The PDK used here is IHP SG13G2 with a modified .lib file: the timing, capacitance and power values were changed, while the .lef, .gds and wire RC files are unchanged. All results below are for the modified .lib, and differ from what the original PDK gives.

### src/rtl/mips_pkg.sv
// Shared MIPS encoding constants and field bundle for the encoder, main decoder and ALU decoder.
package mips_pkg;

   typedef enum logic [4:0] {
      MN_ADD  = 5'd0,  MN_SUB  = 5'd1,  MN_AND  = 5'd2,  MN_OR   = 5'd3,
      MN_SLT  = 5'd4,  MN_LW   = 5'd5,  MN_SW   = 5'd6,  MN_BEQ  = 5'd7,
      MN_ADDI = 5'd8,  MN_J    = 5'd9,  MN_MOVZ = 5'd10, MN_LHU  = 5'd11,
      MN_SLLV = 5'd12, MN_BLT  = 5'd13, MN_LI   = 5'd14, MN_MIX4 = 5'd15
   } mnem_t;

   localparam logic [5:0] OP_RTYPE = 6'b000000;
   localparam logic [5:0] OP_LW    = 6'b100011;
   localparam logic [5:0] OP_SW    = 6'b101011;
   localparam logic [5:0] OP_BEQ   = 6'b000100;
   localparam logic [5:0] OP_ADDI  = 6'b001000;
   localparam logic [5:0] OP_J     = 6'b000010;
   localparam logic [5:0] OP_MOVZ  = 6'b001010;
   localparam logic [5:0] OP_LHU   = 6'b100101;
   localparam logic [5:0] OP_BLT   = 6'b011101;
   localparam logic [5:0] OP_LI    = 6'b010001;
   localparam logic [5:0] OP_MIX4  = 6'b110011;

   localparam logic [5:0] FN_ADD   = 6'b100000;
   localparam logic [5:0] FN_SUB   = 6'b100010;
   localparam logic [5:0] FN_AND   = 6'b100100;
   localparam logic [5:0] FN_OR    = 6'b100101;
   localparam logic [5:0] FN_SLT   = 6'b101010;
   localparam logic [5:0] FN_SLLV  = 6'b000100;
   localparam logic [5:0] FN_NONE  = 6'b000000;

   typedef struct packed {
      logic [4:0]  rs;
      logic [4:0]  rt;
      logic [4:0]  rd;
      logic [4:0]  shamt;
      logic [15:0] imm;
      logic [25:0] target;
   } instr_fields_t;

   function automatic logic [31:0] r_word(input logic [5:0] op, input instr_fields_t f,
                                          input logic [4:0] shamt, input logic [5:0] fn);
      return {op, f.rs, f.rt, f.rd, shamt, fn};
   endfunction

   function automatic logic [31:0] i_word(input logic [5:0] op, input logic [4:0] rs,
                                          input logic [4:0] rt, input logic [15:0] imm);
      return {op, rs, rt, imm};
   endfunction

endpackage

### src/rtl/instr_pack.sv
// Combinational mnemonic-to-word packer; flags codes with no encoding as illegal.
// Custom ops (codes 10-15) are encoded only when CUSTOM_OPS_EN is defined.
module instr_pack
   import mips_pkg::*;
(
   input  logic [4:0]    mnem,
   input  instr_fields_t f,
   output logic [31:0]   word,
   output logic          illegal
);

   always_comb begin
      word    = '0;
      illegal = 1'b0;
      case (mnem)
         MN_ADD:  word = r_word(OP_RTYPE, f, f.shamt, FN_ADD);
         MN_SUB:  word = r_word(OP_RTYPE, f, f.shamt, FN_SUB);
         MN_AND:  word = r_word(OP_RTYPE, f, f.shamt, FN_AND);
         MN_OR:   word = r_word(OP_RTYPE, f, f.shamt, FN_OR);
         MN_SLT:  word = r_word(OP_RTYPE, f, f.shamt, FN_SLT);
         MN_LW:   word = i_word(OP_LW,   f.rs, f.rt, f.imm);
         MN_SW:   word = i_word(OP_SW,   f.rs, f.rt, f.imm);
         MN_BEQ:  word = i_word(OP_BEQ,  f.rs, f.rt, f.imm);
         MN_ADDI: word = i_word(OP_ADDI, f.rs, f.rt, f.imm);
         MN_J:    word = {OP_J, f.target};
`ifdef CUSTOM_OPS_EN
         MN_MOVZ: word = r_word(OP_MOVZ, f, f.shamt, FN_NONE);
         MN_MIX4: word = r_word(OP_MIX4, f, f.shamt, FN_NONE);
         // SLLV takes its shift amount from rs, so the shamt field stays zero
         MN_SLLV: word = r_word(OP_RTYPE, f, 5'd0, FN_SLLV);
         MN_LHU:  word = i_word(OP_LHU, f.rs, f.rt, f.imm);
         MN_BLT:  word = i_word(OP_BLT, f.rs, f.rt, f.imm);
         MN_LI:   word = i_word(OP_LI,  5'd0, f.rt, f.imm);
`endif
         default: illegal = 1'b1;
      endcase
   end

endmodule

### src/rtl/instr_encoder.sv
// Streams symbolic instructions into imem at an auto-incrementing address; 1-cycle latency,
// 1 word/cycle. in_ready drops when imem is full or on restart. Custom ops need CUSTOM_OPS_EN.
module instr_encoder
   import mips_pkg::*;
#(
   parameter int AW        = 6,
   parameter int BASE_ADDR = 0
) (
   input  logic          clk,
   input  logic          reset,
   input  logic          restart,
   input  logic          in_valid,
   output logic          in_ready,
   input  logic [4:0]    in_mnem,
   input  logic [4:0]    in_rs,
   input  logic [4:0]    in_rt,
   input  logic [4:0]    in_rd,
   input  logic [4:0]    in_shamt,
   input  logic [15:0]   in_imm,
   input  logic [25:0]   in_target,
   output logic          imem_we,
   output logic [AW-1:0] imem_addr,
   output logic [31:0]   imem_wd,
   output logic          err,
   output logic          full,
   output logic [AW:0]   count
);

   localparam logic [AW-1:0] BASE    = AW'(BASE_ADDR);
   localparam logic [AW-1:0] PTR_MAX = '1;
   localparam logic [AW:0]   CNT_MAX = {1'b1, {AW{1'b0}}};

   instr_fields_t fields;
   logic [31:0]   word;
   logic          illegal;
   logic [AW-1:0] ptr;
   logic          accept;
   logic          do_write;

   assign fields   = {in_rs, in_rt, in_rd, in_shamt, in_imm, in_target};
   assign in_ready = !full && !restart;
   assign accept   = in_valid && in_ready;
   assign do_write = accept && !illegal;

   instr_pack u_pack (
      .mnem    (in_mnem),
      .f       (fields),
      .word    (word),
      .illegal (illegal)
   );

   always_ff @(posedge clk or posedge reset) begin
      if (reset) begin
         imem_we   <= 1'b0;
         imem_addr <= '0;
         imem_wd   <= '0;
         err       <= 1'b0;
         full      <= 1'b0;
         count     <= '0;
         ptr       <= BASE;
      end else begin
         imem_we <= do_write;
         err     <= accept && illegal;
         if (do_write) begin
            imem_addr <= ptr;
            imem_wd   <= word;
         end
         // restart and accept are exclusive because in_ready is gated by restart
         if (restart) begin
            ptr   <= BASE;
            count <= '0;
            full  <= 1'b0;
         end else if (do_write) begin
            if (ptr == PTR_MAX) full <= 1'b1;
            else                ptr  <= ptr + 1'b1;
            if (count != CNT_MAX) count <= count + 1'b1;
         end
      end
   end

endmodule
### config.mk
export PLATFORM = ihp-sg13g2
export DESIGN_NAME = instr_encoder
export DESIGN_NICKNAME = d
export VERILOG_FILES = /design/src/rtl/mips_pkg.sv /design/src/rtl/instr_pack.sv /design/src/rtl/instr_encoder.sv
export SDC_FILE = /design/constraint.sdc
export NUM_CORES = 1
export LEC_CHECK = 0
export BUFFER_PORTS_ARGS = -buffer_cell sg13g2_buf_2
export CORE_MARGIN = 25
export CORE_UTILIZATION = 30
export CTS_BUF_LIST = sg13g2_buf_8
export DETAILED_ROUTE_END_ITERATION = 6
export LIB_FILES = /design/modified/sg13g2_stdcell_typ_1p20V_25C.lib
export PLACE_DENSITY = 0.52
export SETUP_SLACK_MARGIN = 0.5
export SYNTH_ARGS = -nofsm -noshare
export SYNTH_HDL_FRONTEND = slang
export SYNTH_SLANG_ARGS = --single-unit
### constraint.sdc
create_clock -name clk -period 3.05 [get_ports clk]
set_input_delay 0.61 -clock clk [delete_from_list [all_inputs] [get_ports clk]]
set_output_delay 0.61 -clock clk [all_outputs]
set_load 0.01 [all_outputs]
### ihp-sg13g2_excerpts/config.mk
# From ihp-sg13g2/config.mk (excerpt)
# A value set with ?= is a default, which the design's own settings replace.
export DONT_USE_CELLS += \
sg13g2_lgcp_1 \
sg13g2_sighold \
sg13g2_slgcp_1 \
sg13g2_dfrbp_2
export IO_PLACER_V ?= Metal2
export IO_PLACER_H ?= Metal3
export MIN_ROUTING_LAYER    ?= Metal2
export MAX_ROUTING_LAYER    ?= Metal5
### ihp-sg13g2_excerpts/tech.lef
# From ihp-sg13g2/lef/sg13g2_tech.lef (excerpt)
LAYER Metal1
  TYPE ROUTING ;
  DIRECTION HORIZONTAL ;
  PITCH 0.42 ;
  WIDTH 0.16 ;
END Metal1
LAYER Metal2
  TYPE ROUTING ;
  DIRECTION VERTICAL ;
  PITCH 0.48 ;
  WIDTH 0.20 ;
END Metal2
LAYER Metal3
  TYPE ROUTING ;
  DIRECTION HORIZONTAL ;
  PITCH 0.42 ;
  WIDTH 0.20 ;
END Metal3
LAYER Metal4
  TYPE ROUTING ;
  DIRECTION VERTICAL ;
  PITCH 0.48 ;
  WIDTH 0.20 ;
END Metal4
LAYER Metal5
  TYPE ROUTING ;
  DIRECTION HORIZONTAL ;
  PITCH 0.42 ;
  WIDTH 0.20 ;
END Metal5
# From ihp-sg13g2/lef/sg13g2_stdcell.lef (excerpt)
SITE CoreSite
  CLASS CORE ;
  SIZE 0.48 BY 3.78 ;
END CoreSite
### ihp-sg13g2_excerpts/setRC.tcl
# From ihp-sg13g2/setRC.tcl (excerpt)
# kohm/um and pF/um, for estimates until the routed wires are extracted.
set_layer_rc -layer Metal2 -resistance 2.53519E-03 -capacitance 1.69121E-04
set_layer_rc -layer Metal3 -resistance 1.54329E-03 -capacitance 1.82832E-04
set_layer_rc -layer Metal4 -resistance 6.31424E-04 -capacitance 1.66454E-04
set_layer_rc -layer Metal5 -resistance 6.84051E-04 -capacitance 8.57431E-05
set_wire_rc -signal -resistance 2.07259E-03 -capacitance 1.73072E-04
set_wire_rc -clock -resistance 2.48603E-03 -capacitance 1.44812E-04
### ihp-sg13g2_excerpts/modified/cells.lib
/* modified .lib: these are not the original PDK's values */
/* Excerpt of the modified library that the flow read. It holds, for a selection of cell families,
   the type with the most instances after synthesis. It also covers part of the worst setup path
   after layout. Some of that path's arcs have their delay table, with only the index points near
   the path's slews and loads. Of an arc's conditions, only those that set its delay on the path are
   kept. Further tables are examples, with their first few index points only. Everything else is
   left out. */
/* /design/modified/sg13g2_stdcell_typ_1p20V_25C.lib (modified) */
library (sg13g2_stdcell_typ_1p20V_25C) {
  delay_model : table_lookup;
  capacitive_load_unit (1,pf);
  leakage_power_unit : "1pW";
  time_unit : "1ns";
  voltage_unit : "1V";
  input_threshold_pct_fall : 50;
  input_threshold_pct_rise : 50;
  nom_voltage : 1.2;
  output_threshold_pct_fall : 50;
  output_threshold_pct_rise : 50;
  slew_lower_threshold_pct_fall : 20;
  slew_lower_threshold_pct_rise : 20;
  slew_upper_threshold_pct_fall : 80;
  slew_upper_threshold_pct_rise : 80;
  power_lut_template (POWER_7x7ds1) {
    variable_1 : input_transition_time;
    variable_2 : total_output_net_capacitance;
  }
  lu_table_template (TIMING_DELAY_7x7ds1) {
    variable_1 : input_net_transition;
    variable_2 : total_output_net_capacitance;
  }
  power_lut_template (passive_POWER_7x1ds1) {
    variable_1 : input_transition_time;
  }
  cell (sg13g2_a21o_1) {
    area : 12.7008;
    pin (X) {
      direction : "output";
      function : "((A1*A2)+B1)";
      timing () {
        related_pin : "B1";
        timing_sense : positive_unate;
        timing_type : combinational;
        when : "(A1 * !A2)";
        cell_rise (TIMING_DELAY_7x7ds1) {
          index_1 ("0.174, 0.3294, 0.6408");
          index_2 ("0.001, 0.0234");
          values ( \
            "0.168792, 0.278276", \
            "0.215051, 0.331952", \
            "0.27834, 0.410584" \
          );
        }
      }
    }
    pin (A1) {
      direction : "input";
      capacitance : 0.00320674;
      rise_capacitance : 0.00319778;
      fall_capacitance : 0.00321572;
    }
    pin (A2) {
      direction : "input";
      capacitance : 0.00331266;
      rise_capacitance : 0.00336464;
      fall_capacitance : 0.00326067;
    }
    pin (B1) {
      direction : "input";
      capacitance : 0.00310532;
      rise_capacitance : 0.00318123;
      fall_capacitance : 0.00302943;
    }
  }
  cell (sg13g2_a221oi_1) {
    area : 14.5152;
    cell_leakage_power : 172.063;
    pin (Y) {
      direction : "output";
      function : "!((A1*A2)+(B1*B2)+C1)";
      timing () {
        related_pin : "C1";
        timing_sense : negative_unate;
        timing_type : combinational;
        when : "(!A1 * !A2 * B1 * !B2)";
        cell_rise (TIMING_DELAY_7x7ds1) {
          index_1 ("0.0966, 0.174");
          index_2 ("0.001, 0.0234");
          values ( \
            "0.139204, 0.405881", \
            "0.170496, 0.455905" \
          );
        }
      }
    }
    pin (A1) {
      direction : "input";
      capacitance : 0.00350053;
      rise_capacitance : 0.00347067;
      fall_capacitance : 0.00353038;
    }
    pin (A2) {
      direction : "input";
      capacitance : 0.00354291;
      rise_capacitance : 0.0035999;
      fall_capacitance : 0.00348594;
    }
    pin (B1) {
      direction : "input";
      capacitance : 0.00345095;
      rise_capacitance : 0.00344113;
      fall_capacitance : 0.00346076;
    }
    pin (B2) {
      direction : "input";
      capacitance : 0.0035643;
      rise_capacitance : 0.00364059;
      fall_capacitance : 0.00348801;
    }
    pin (C1) {
      direction : "input";
      capacitance : 0.00336996;
      rise_capacitance : 0.00346138;
      fall_capacitance : 0.00327855;
    }
  }
  cell (sg13g2_and3_1) {
    area : 12.7008;
    cell_leakage_power : 174.528;
    pin (X) {
      direction : "output";
      function : "(A*B*C)";
      timing () {
        related_pin : "A";
        timing_sense : positive_unate;
        timing_type : combinational;
        cell_rise (TIMING_DELAY_7x7ds1) {
          index_1 ("0.0186, 0.0966, 0.174");
          index_2 ("0.001, 0.0234");
          values ( \
            "0.110577, 0.203575", \
            "0.149691, 0.243316", \
            "0.178164, 0.273677" \
          );
        }
      }
    }
    pin (A) {
      direction : "input";
      capacitance : 0.00240893;
      rise_capacitance : 0.00240217;
      fall_capacitance : 0.00241569;
    }
    pin (B) {
      direction : "input";
      capacitance : 0.00238869;
      rise_capacitance : 0.0024287;
      fall_capacitance : 0.00234868;
    }
    pin (C) {
      direction : "input";
      capacitance : 0.00239636;
      rise_capacitance : 0.00244778;
      fall_capacitance : 0.00234493;
    }
  }
  cell (sg13g2_buf_1) {
    area : 7.2576;
    cell_leakage_power : 86.0473;
    pin (X) {
      direction : "output";
      function : "A";
    }
    pin (A) {
      direction : "input";
      capacitance : 0.00255763;
      rise_capacitance : 0.00259078;
      fall_capacitance : 0.00252448;
    }
  }
  cell (sg13g2_buf_2) {
    area : 9.072;
    pin (X) {
      direction : "output";
      function : "A";
      timing () {
        related_pin : "A";
        timing_sense : positive_unate;
        timing_type : combinational;
        cell_fall (TIMING_DELAY_7x7ds1) {
          index_1 ("0.0186, 0.0966, 0.174");
          index_2 ("0.001, 0.0468");
          values ( \
            "0.0720363, 0.14463", \
            "0.114848, 0.188976", \
            "0.142995, 0.21937" \
          );
        }
      }
    }
    pin (A) {
      direction : "input";
      capacitance : 0.00295976;
      rise_capacitance : 0.00300919;
      fall_capacitance : 0.00291034;
    }
  }
  cell (sg13g2_dfrbpq_1) {
    area : 48.9888;
    cell_leakage_power : 561.568;
    pin (Q) {
      direction : "output";
      function : "IQ";
      timing () {
        related_pin : "CLK";
        timing_sense : non_unate;
        timing_type : rising_edge;
        cell_rise (TIMING_DELAY_7x7ds1) {
          index_1 ("0.0186, 0.0966, 0.174");
          index_2 ("0.001, 0.0234");
          values ( \
            "0.231342, 0.327903", \
            "0.286947, 0.384359", \
            "0.324937, 0.42217" \
          );
        }
      }
    }
    pin (CLK) {
      direction : "input";
      capacitance : 0.00340671;
      rise_capacitance : 0.0036523;
      fall_capacitance : 0.00312018;
      internal_power () {
        rise_power (passive_POWER_7x1ds1) {
          index_1 ("0.0186, 0.0966");
          values ( \
            "0.0150236, 0.0144983" \
          );
        }
      }
    }
    pin (D) {
      direction : "input";
      capacitance : 0.00174613;
      rise_capacitance : 0.00173372;
      fall_capacitance : 0.00175856;
    }
    pin (RESET_B) {
      direction : "input";
      capacitance : 0.00625659;
      rise_capacitance : 0.00626881;
      fall_capacitance : 0.00624641;
    }
    ff (IQ,IQN) {
      clear : "RESET_B'";
      clocked_on : "CLK";
      next_state : "D";
    }
  }
  cell (sg13g2_inv_1) {
    area : 5.4432;
    cell_leakage_power : 61.7431;
    pin (Y) {
      direction : "output";
      function : "!(A)";
    }
    pin (A) {
      direction : "input";
      capacitance : 0.00272408;
      rise_capacitance : 0.00277324;
      fall_capacitance : 0.00267492;
    }
  }
  cell (sg13g2_inv_4) {
    area : 10.8864;
    pin (Y) {
      direction : "output";
      function : "!(A)";
      timing () {
        related_pin : "A";
        timing_sense : negative_unate;
        timing_type : combinational;
        cell_rise (TIMING_DELAY_7x7ds1) {
          index_1 ("0.0966, 0.174");
          index_2 ("0.001, 0.0936");
          values ( \
            "0.0469097, 0.191504", \
            "0.0573361, 0.242113" \
          );
        }
      }
    }
    pin (A) {
      direction : "input";
      capacitance : 0.01066;
      rise_capacitance : 0.0108512;
      fall_capacitance : 0.0104688;
    }
  }
  cell (sg13g2_mux2_1) {
    area : 18.144;
    cell_leakage_power : 241.412;
    pin (X) {
      direction : "output";
      function : "(!S*A0)+(S*A1)";
      timing () {
        related_pin : "A0";
        timing_sense : positive_unate;
        timing_type : combinational;
        cell_rise (TIMING_DELAY_7x7ds1) {
          index_1 ("0.0186, 0.0966, 0.174");
          index_2 ("0.001, 0.0234, 0.039");
          values ( \
            "0.0902045, 0.170837, 0.221519", \
            "0.130753, 0.211765, 0.262558", \
            "0.158346, 0.240378, 0.291334" \
          );
        }
      }
    }
    pin (A0) {
      direction : "input";
      capacitance : 0.00278055;
      rise_capacitance : 0.00282301;
      fall_capacitance : 0.00273808;
    }
    pin (A1) {
      direction : "input";
      capacitance : 0.00288461;
      rise_capacitance : 0.0029269;
      fall_capacitance : 0.00284232;
    }
    pin (S) {
      direction : "input";
      capacitance : 0.00505031;
      rise_capacitance : 0.00509659;
      fall_capacitance : 0.00500403;
    }
  }
  cell (sg13g2_nand2_1) {
    area : 7.2576;
    cell_leakage_power : 84.4954;
    pin (Y) {
      direction : "output";
      function : "!(A*B)";
      internal_power () {
        related_pin : "B";
        rise_power (POWER_7x7ds1) {
          index_1 ("0.0186, 0.0966");
          index_2 ("0.001, 0.0234, 0.039");
          values ( \
            "0.00182224, 0.00196007, 0.00193701", \
            "0.00167973, 0.0018329, 0.00183776" \
          );
        }
      }
    }
    pin (A) {
      direction : "input";
      capacitance : 0.00294365;
      rise_capacitance : 0.00298619;
      fall_capacitance : 0.0029011;
    }
    pin (B) {
      direction : "input";
      capacitance : 0.00303768;
      rise_capacitance : 0.00315795;
      fall_capacitance : 0.0029174;
    }
  }
  cell (sg13g2_nand3_1) {
    area : 9.072;
    pin (Y) {
      direction : "output";
      function : "!(A*B*C)";
      timing () {
        related_pin : "B";
        timing_sense : negative_unate;
        timing_type : combinational;
        cell_fall (TIMING_DELAY_7x7ds1) {
          index_1 ("0.0186, 0.0966");
          index_2 ("0.0234, 0.039, 0.0648");
          values ( \
            "0.167892, 0.250663, 0.387514", \
            "0.198528, 0.281716, 0.418728" \
          );
        }
      }
    }
    pin (A) {
      direction : "input";
      capacitance : 0.00293737;
      rise_capacitance : 0.00297405;
      fall_capacitance : 0.00290068;
    }
    pin (B) {
      direction : "input";
      capacitance : 0.00306968;
      rise_capacitance : 0.00317721;
      fall_capacitance : 0.00296215;
    }
    pin (C) {
      direction : "input";
      capacitance : 0.00303875;
      rise_capacitance : 0.00316226;
      fall_capacitance : 0.00291525;
    }
  }
  cell (sg13g2_nor2b_1) {
    area : 9.072;
    cell_leakage_power : 140.679;
    pin (Y) {
      direction : "output";
      function : "!(A+!B_N)";
      timing () {
        related_pin : "A";
        timing_sense : negative_unate;
        timing_type : combinational;
        cell_rise (TIMING_DELAY_7x7ds1) {
          index_1 ("0.0186, 0.0966");
          index_2 ("0.001, 0.0234, 0.039");
          values ( \
            "0.0427396, 0.203386, 0.31249", \
            "0.0704875, 0.246066, 0.355308" \
          );
        }
      }
    }
    pin (A) {
      direction : "input";
      capacitance : 0.00347894;
      rise_capacitance : 0.00356688;
      fall_capacitance : 0.003391;
    }
    pin (B_N) {
      direction : "input";
      capacitance : 0.00269646;
      rise_capacitance : 0.00273239;
      fall_capacitance : 0.00266053;
    }
  }
  cell (sg13g2_o21ai_1) {
    area : 9.072;
    cell_leakage_power : 112.71;
    pin (Y) {
      direction : "output";
      function : "!((A1+A2)*B1)";
      timing () {
        related_pin : "A1";
        timing_sense : negative_unate;
        timing_type : combinational;
        cell_rise (TIMING_DELAY_7x7ds1) {
          index_1 ("0.0186, 0.0966");
          index_2 ("0.001, 0.0234");
          values ( \
            "0.0688467, 0.230336", \
            "0.0982087, 0.263713" \
          );
        }
      }
      internal_power () {
        related_pin : "B1";
        rise_power (POWER_7x7ds1) {
          index_1 ("0.0186, 0.0966, 0.174");
          index_2 ("0.001, 0.0234, 0.039");
          values ( \
            "0.00288265, 0.00375682, 0.00374384", \
            "0.0026216, 0.00335506, 0.0034214", \
            "0.00287399, 0.00310884, 0.00334094" \
          );
        }
      }
    }
    pin (A1) {
      direction : "input";
      capacitance : 0.00357384;
      rise_capacitance : 0.00367203;
      fall_capacitance : 0.00347566;
    }
    pin (A2) {
      direction : "input";
      capacitance : 0.00354104;
      rise_capacitance : 0.00373919;
      fall_capacitance : 0.00334288;
    }
    pin (B1) {
      direction : "input";
      capacitance : 0.00340221;
      rise_capacitance : 0.0034976;
      fall_capacitance : 0.00330682;
    }
  }
  cell (sg13g2_or2_1) {
    area : 9.072;
    cell_leakage_power : 140.172;
    pin (X) {
      direction : "output";
      function : "(A+B)";
    }
    pin (A) {
      direction : "input";
      capacitance : 0.00286375;
      rise_capacitance : 0.00285279;
      fall_capacitance : 0.0028747;
    }
    pin (B) {
      direction : "input";
      capacitance : 0.00266466;
      rise_capacitance : 0.00272479;
      fall_capacitance : 0.00260451;
    }
  }
  cell (sg13g2_or2_2) {
    area : 10.8864;
    pin (X) {
      direction : "output";
      function : "(A+B)";
      timing () {
        related_pin : "B";
        timing_sense : positive_unate;
        timing_type : combinational;
        cell_fall (TIMING_DELAY_7x7ds1) {
          index_1 ("0.0186, 0.0966");
          index_2 ("0.001, 0.0468, 0.078");
          values ( \
            "0.164487, 0.277608, 0.331651", \
            "0.213925, 0.327398, 0.381888" \
          );
        }
      }
    }
    pin (A) {
      direction : "input";
      capacitance : 0.00284906;
      rise_capacitance : 0.00283547;
      fall_capacitance : 0.00286267;
    }
    pin (B) {
      direction : "input";
      capacitance : 0.00264901;
      rise_capacitance : 0.00270979;
      fall_capacitance : 0.00258822;
    }
  }
  cell (sg13g2_tielo) {
    area : 7.2576;
    cell_leakage_power : 100.656;
    pin (L_LO) {
      direction : "output";
      function : "0";
    }
  }
  cell (sg13g2_xnor2_1) {
    area : 14.5152;
    cell_leakage_power : 202.558;
    pin (Y) {
      direction : "output";
      function : "!(A^B)";
      timing () {
        related_pin : "A";
        timing_sense : non_unate;
        timing_type : combinational;
        cell_rise (TIMING_DELAY_7x7ds1) {
          index_1 ("0.0186, 0.0966");
          index_2 ("0.001, 0.0234, 0.039");
          values ( \
            "0.0495005, 0.169638, 0.251476", \
            "0.0745634, 0.198911, 0.28108" \
          );
        }
      }
    }
    pin (A) {
      direction : "input";
      capacitance : 0.00607153;
      rise_capacitance : 0.00610738;
      fall_capacitance : 0.00603569;
    }
    pin (B) {
      direction : "input";
      capacitance : 0.00549537;
      rise_capacitance : 0.00551838;
      fall_capacitance : 0.00547237;
    }
  }
}
(results with the modified .lib)
; ---- Use of the excerpt's cells after synthesis
[synth_cells_by_type]
columns = cell_type, count, total_area_um2
row1 = dfrbpq_1, 52, 2547.4
row2 = nand2_1, 50, 362.9
row3 = nand3_1, 33, 299.4
row4 = o21ai_1, 33, 299.4
row5 = nor2b_1, 17, 154.2
row6 = inv_1, 17, 92.5
row7 = a221oi_1, 12, 174.2
row8 = buf_1, 12, 87.1
row9 = and3_1, 10, 127.0
row10 = mux2_1, 7, 127.0
row11 = buf_2, 5, 45.4
row12 = or2_1, 4, 36.3
row13 = a21o_1, 3, 38.1
row14 = xnor2_1, 1, 14.5
row15 = inv_4, 1, 10.9
row16 = or2_2, 1, 10.9
row17 = tielo, 1, 7.3
row18 = other types (16), 70, 781.7
row19 = total, 329, 5216.1

; ---- Worst setup path after layout, arc by arc
; With extracted wires. A load is pins plus wire; the timer also models wire resistance, so a delay can differ from the table's value at that load.
[layout_path_start]
kind = input to register
input_arrival_ns = 0.6100
[layout_path_arcs]
columns = cell_type, arc, edge_in_out, input_wire_delay_ns, input_slew_ns, output_load_pF, arc_delay_ns
row1 = buf_2, A -> X, fall -> fall, 0.0001, 0.0001, 0.0407, 0.1238
row2 = or2_2, B -> X, fall -> fall, 0.0011, 0.0875, 0.0305, 0.2808
row3 = inv_4, A -> Y, fall -> rise, 0.0006, 0.1071, 0.0146, 0.0703
row4 = nand3_1, B -> Y, rise -> fall, 0.0002, 0.0552, 0.0528, 0.3378
row5 = buf_1, A -> X, fall -> fall, 0.0012, 0.3962, 0.0367, 0.2754
row6 = buf_1, A -> X, fall -> fall, 0.0004, 0.1438, 0.0362, 0.2166
row7 = a221oi_1, C1 -> Y, fall -> rise, 0.0004, 0.1392, 0.0038, 0.1906
row8 = a21o_1, B1 -> X, rise -> rise, 0.0000, 0.1838, 0.0032, 0.1823
[layout_path_end]
t_arrival_ns = 2.2915
t_required_ns = 3.0938
path_slack_ns = 0.8022

(results with the modified .lib)
==> metrics.md <==
| Metric | Value |
|---|---|
| Tap Cells | `0` |
| Synth area leaders | `sg13g2_dfrbpq_1 (49%), sg13g2_nand2_1 (7.0%), sg13g2_nand3_1 (5.7%)` |
| Dpl cells | `459` |
| Count of different cell masters after synthesis | `33` |
| DRC marker count from the first detailed-route iteration | `91` |
| Share of the cycle needed by the critical path after routing | `73.7%` |
| Worst slew margin relative to its limit | `81.6%` |
| Width of the die | `182 µm` |
| Routed WL | `13500 µm` |
| Result of the run | `finished, final reports clean` |
| CTS clock-pin slew for the worst setup and hold paths | `0.04 ns` |
| Post-placement setup slack | `0.546 ns` |
| DRC errors left | `0` |
| Sequential-to-total area share from yosys stat | `48.8%` |
| Total non-filler cell area in the finished layout | `6510 µm²` |
| Total clock sinks | `52` |
| Transition time at the pin with the least slew margin | `0.461 ns` |
| CP Launch Type | `input port` |
| Commonest non-fill, non-tap cell in the layout | `sg13g2_buf_2` |
| Worst Setup Path Type | `input port to flip-flop` |
| Overall power of the completed layout | `2.25 mW` |
| Overall die area | `33100 µm²` |
| Setup ws final | `0.802 ns` |
| # resized after CTS | `0` |
| Quantity of hold-fixing buffers added after cts | `0` |
| Vias in the first global route | `2914` |
| Peak supply drop | `6530 µV` |
| Diodes inserted | `0` |
| Wire length of the first global-routing pass | `20500 µm` |
| Filler cells | `1119` |
| Overall routing resource usage | `5.50%` |
| Drt wl/cell | `28.6 µm` |
| Final worst path period need | `2.25 ns` |
| Starting density of the core | `31.0%` |
| Largest net degree at the start of global routing | `9` |
| RSZ-0062 raised after global routing | `false` |
| Placement row count | `34` |
| Library cell occupying the most area in the post-synthesis netlist | `sg13g2_dfrbpq_1` |
| Detailed-route vias per instance | `5.72` |
| Sum Neg Setup Slack | `0 ns` |
| Largest clock skew in the final design | `0.00312 ns` |
| Via count | `2700` |
| Ys Warns | `1` |
| Arrival time at the worst endpoint | `2.29 ns` |
| Detail Route Antenna Nets | `0` |
| Half-perimeter wire length after detailed placement | `11300 µm` |
| Gpl congestion | `0.547` |
| Req. time, crit path | `3.09 ns` |
| Static leakage power | `1100 nW` |
| Gate count after technology mapping | `329` |
| # Max-Cap Violations | `0` |
| Crit end category | `flip-flop` |
| Number of buffers added by the clock tree synthesis step | `9` |
| Number of ports placed on the die boundary | `120` |
| Clock tree from TritonCTS | `built` |
| Maximum buffer depth of the clock tree | `2` |
| Initial antenna violation count | `0` |
| Placed Area | `6280 µm²` |
| 1st-pass router iterations | `4` |
| Final number of hold-violating endpoints | `0` |
| Synth-to-Final Area Change | `24.8%` |
| Vert. Die Dim | `182 µm` |
| Maximum achievable frequency | `445 MHz` |
| Area fraction of the dominant cell type after synthesis | `48.8%` |
| H-tree depth | `3` |
| Final-report max-slew violation count | `0` |
| Synthesized flop and latch total | `52` |
| Clk root buf | `sg13g2_buf_8` |
| Net count after synthesis | `400` |
| Nets@finish | `541` |
| Syn_area_per_cell | `15.9 µm²` |
| GRT overflow | `0` |
| Synth Flop Type | `sg13g2_dfrbpq_1` |
| Power density over the cells | `346 nW/µm²` |
| Top fanout value on the critical path | `8` |
| Post-route non-filler standard cell count | `472` |
| Worst-Skew Late Latency | `0.22 ns` |
| Pins over their fanout limit | `0` |
| Worst Hold Class | `flip-flop to flip-flop` |
| CORE AREA | `16800 µm²` |
| Synth Cell Area | `5220 µm²` |
| Most used cells in the layout excluding fill and tap cells | `sg13g2_buf_2 (120), sg13g2_dfrbpq_1 (52), sg13g2_nand2_1 (50)` |
| Count of input and output buffers | `118` |
| Number of failing setup endpoints in the final timing report | `0` |
| Post-CTS Setup Bufs | `0` |
| Ratio of cells with drive above 1 in the final layout | `28.4%` |
-- cell usage after synthesis (2+ instances only) --
cell type,instances
sg13g2_nor2_1,14
sg13g2_a21oi_1,7
sg13g2_nand2_1,50
sg13g2_a221oi_1,12
sg13g2_nand3_1,33
sg13g2_nor2b_1,17
sg13g2_mux2_1,7
sg13g2_buf_2,5
sg13g2_nand3b_1,4
sg13g2_nor4_1,2
sg13g2_buf_8,4
sg13g2_dfrbpq_1,52
sg13g2_nand2b_1,4
sg13g2_or2_1,4
sg13g2_nand4_1,6
sg13g2_buf_4,4
sg13g2_a21o_1,3
sg13g2_a22oi_1,8
sg13g2_and2_1,7
sg13g2_o21ai_1,33
sg13g2_buf_1,12
sg13g2_and4_1,3
sg13g2_and3_1,10
sg13g2_inv_1,17
sg13g2_nor3_1,3
-- final cells by class --
type	count	area (µm²)	area share [%]
clock inverters	4	21.8	0.334
tie cells	1	7.26	0.111
inverters	19	123	1.90
multi-input cells	232	2260	34.6
flip-flops and latches	52	2550	39.1
clock buffers	9	212	3.26
repair buffers	155	1340	20.6
-- where the power goes --
group	switching [mW]	total, mW	internal, mW
clock network	0.187	0.552	0.365
logic	0.122	0.280	0.158
registers	0.0290	1.42	1.39
total	0.338	2.25	1.91
-- registers in the layout (all words and copies together), names as in the netlist --
register   count
full           1
imem_wd       30
count          7
err            1
imem_addr      6
ptr            6
imem_we        1
-- worst max-delay path: stages --
cell and delay [ns]:
sg13g2_buf_2 0.12, sg13g2_or2_2 0.28, sg13g2_inv_4 0.07, sg13g2_nand3_1 0.34, sg13g2_buf_1 0.28, sg13g2_buf_1 0.22
sg13g2_a221oi_1 0.19, sg13g2_a21o_1 0.18
-- path summary, 6_finish.rpt --
path / startpoint / endpoint / slack [ns] / cells after the start
worst max-delay path: restart / count[4]$_DFFE_PP0P_ / 0.80 / 8
worst min-delay path: imem_addr[1]$_DFFE_PP0P_ / imem_addr[1]$_DFFE_PP0P_ / 0.39 / 2
worst max register to register: full$_DFFE_PP0P_ / count[4]$_DFFE_PP0P_ / 1.04 / 7
min in group asynchronous: reset / imem_wd[20]$_DFFE_PP0P_ / 0.77 / 2
worst min register to register: imem_addr[1]$_DFFE_PP0P_ / imem_addr[1]$_DFFE_PP0P_ / 0.39 / 2
max in group asynchronous: reset / imem_wd[8]$_DFFE_PP0P_ / 1.61 / 4
-- kinds of logic after synthesis --
kind of cell | after synthesis | share of synthesized area, %
and+or+nand+nor | 160 | 27.5
AOI/OAI and AO/OA | 63 | 12.7
DFF | 52 | 48.8
buffers and inverters | 44 | 7.79
muxes | 7 | 2.43
xor gates and xnor gates | 2 | 0.557
other | 1 | 0.139
-- stage by stage --
stage,utilization [%],hold slack (ns)
2_1_floorplan,-,0.397
3_5_place_dp,37.3,0.379
5_1_grt,38.7,0.416
3_3_place_gp,37.3,0.377
4_1_cts,38.7,0.396
6_report,38.7,0.389
-- routing by layer --
metal	track usage [%]	wire, µm
Metal5	0	0
Metal4	0	112
Metal2	13.3	7190
Metal3	9.17	6200
(Power assumes the default switching activity.)
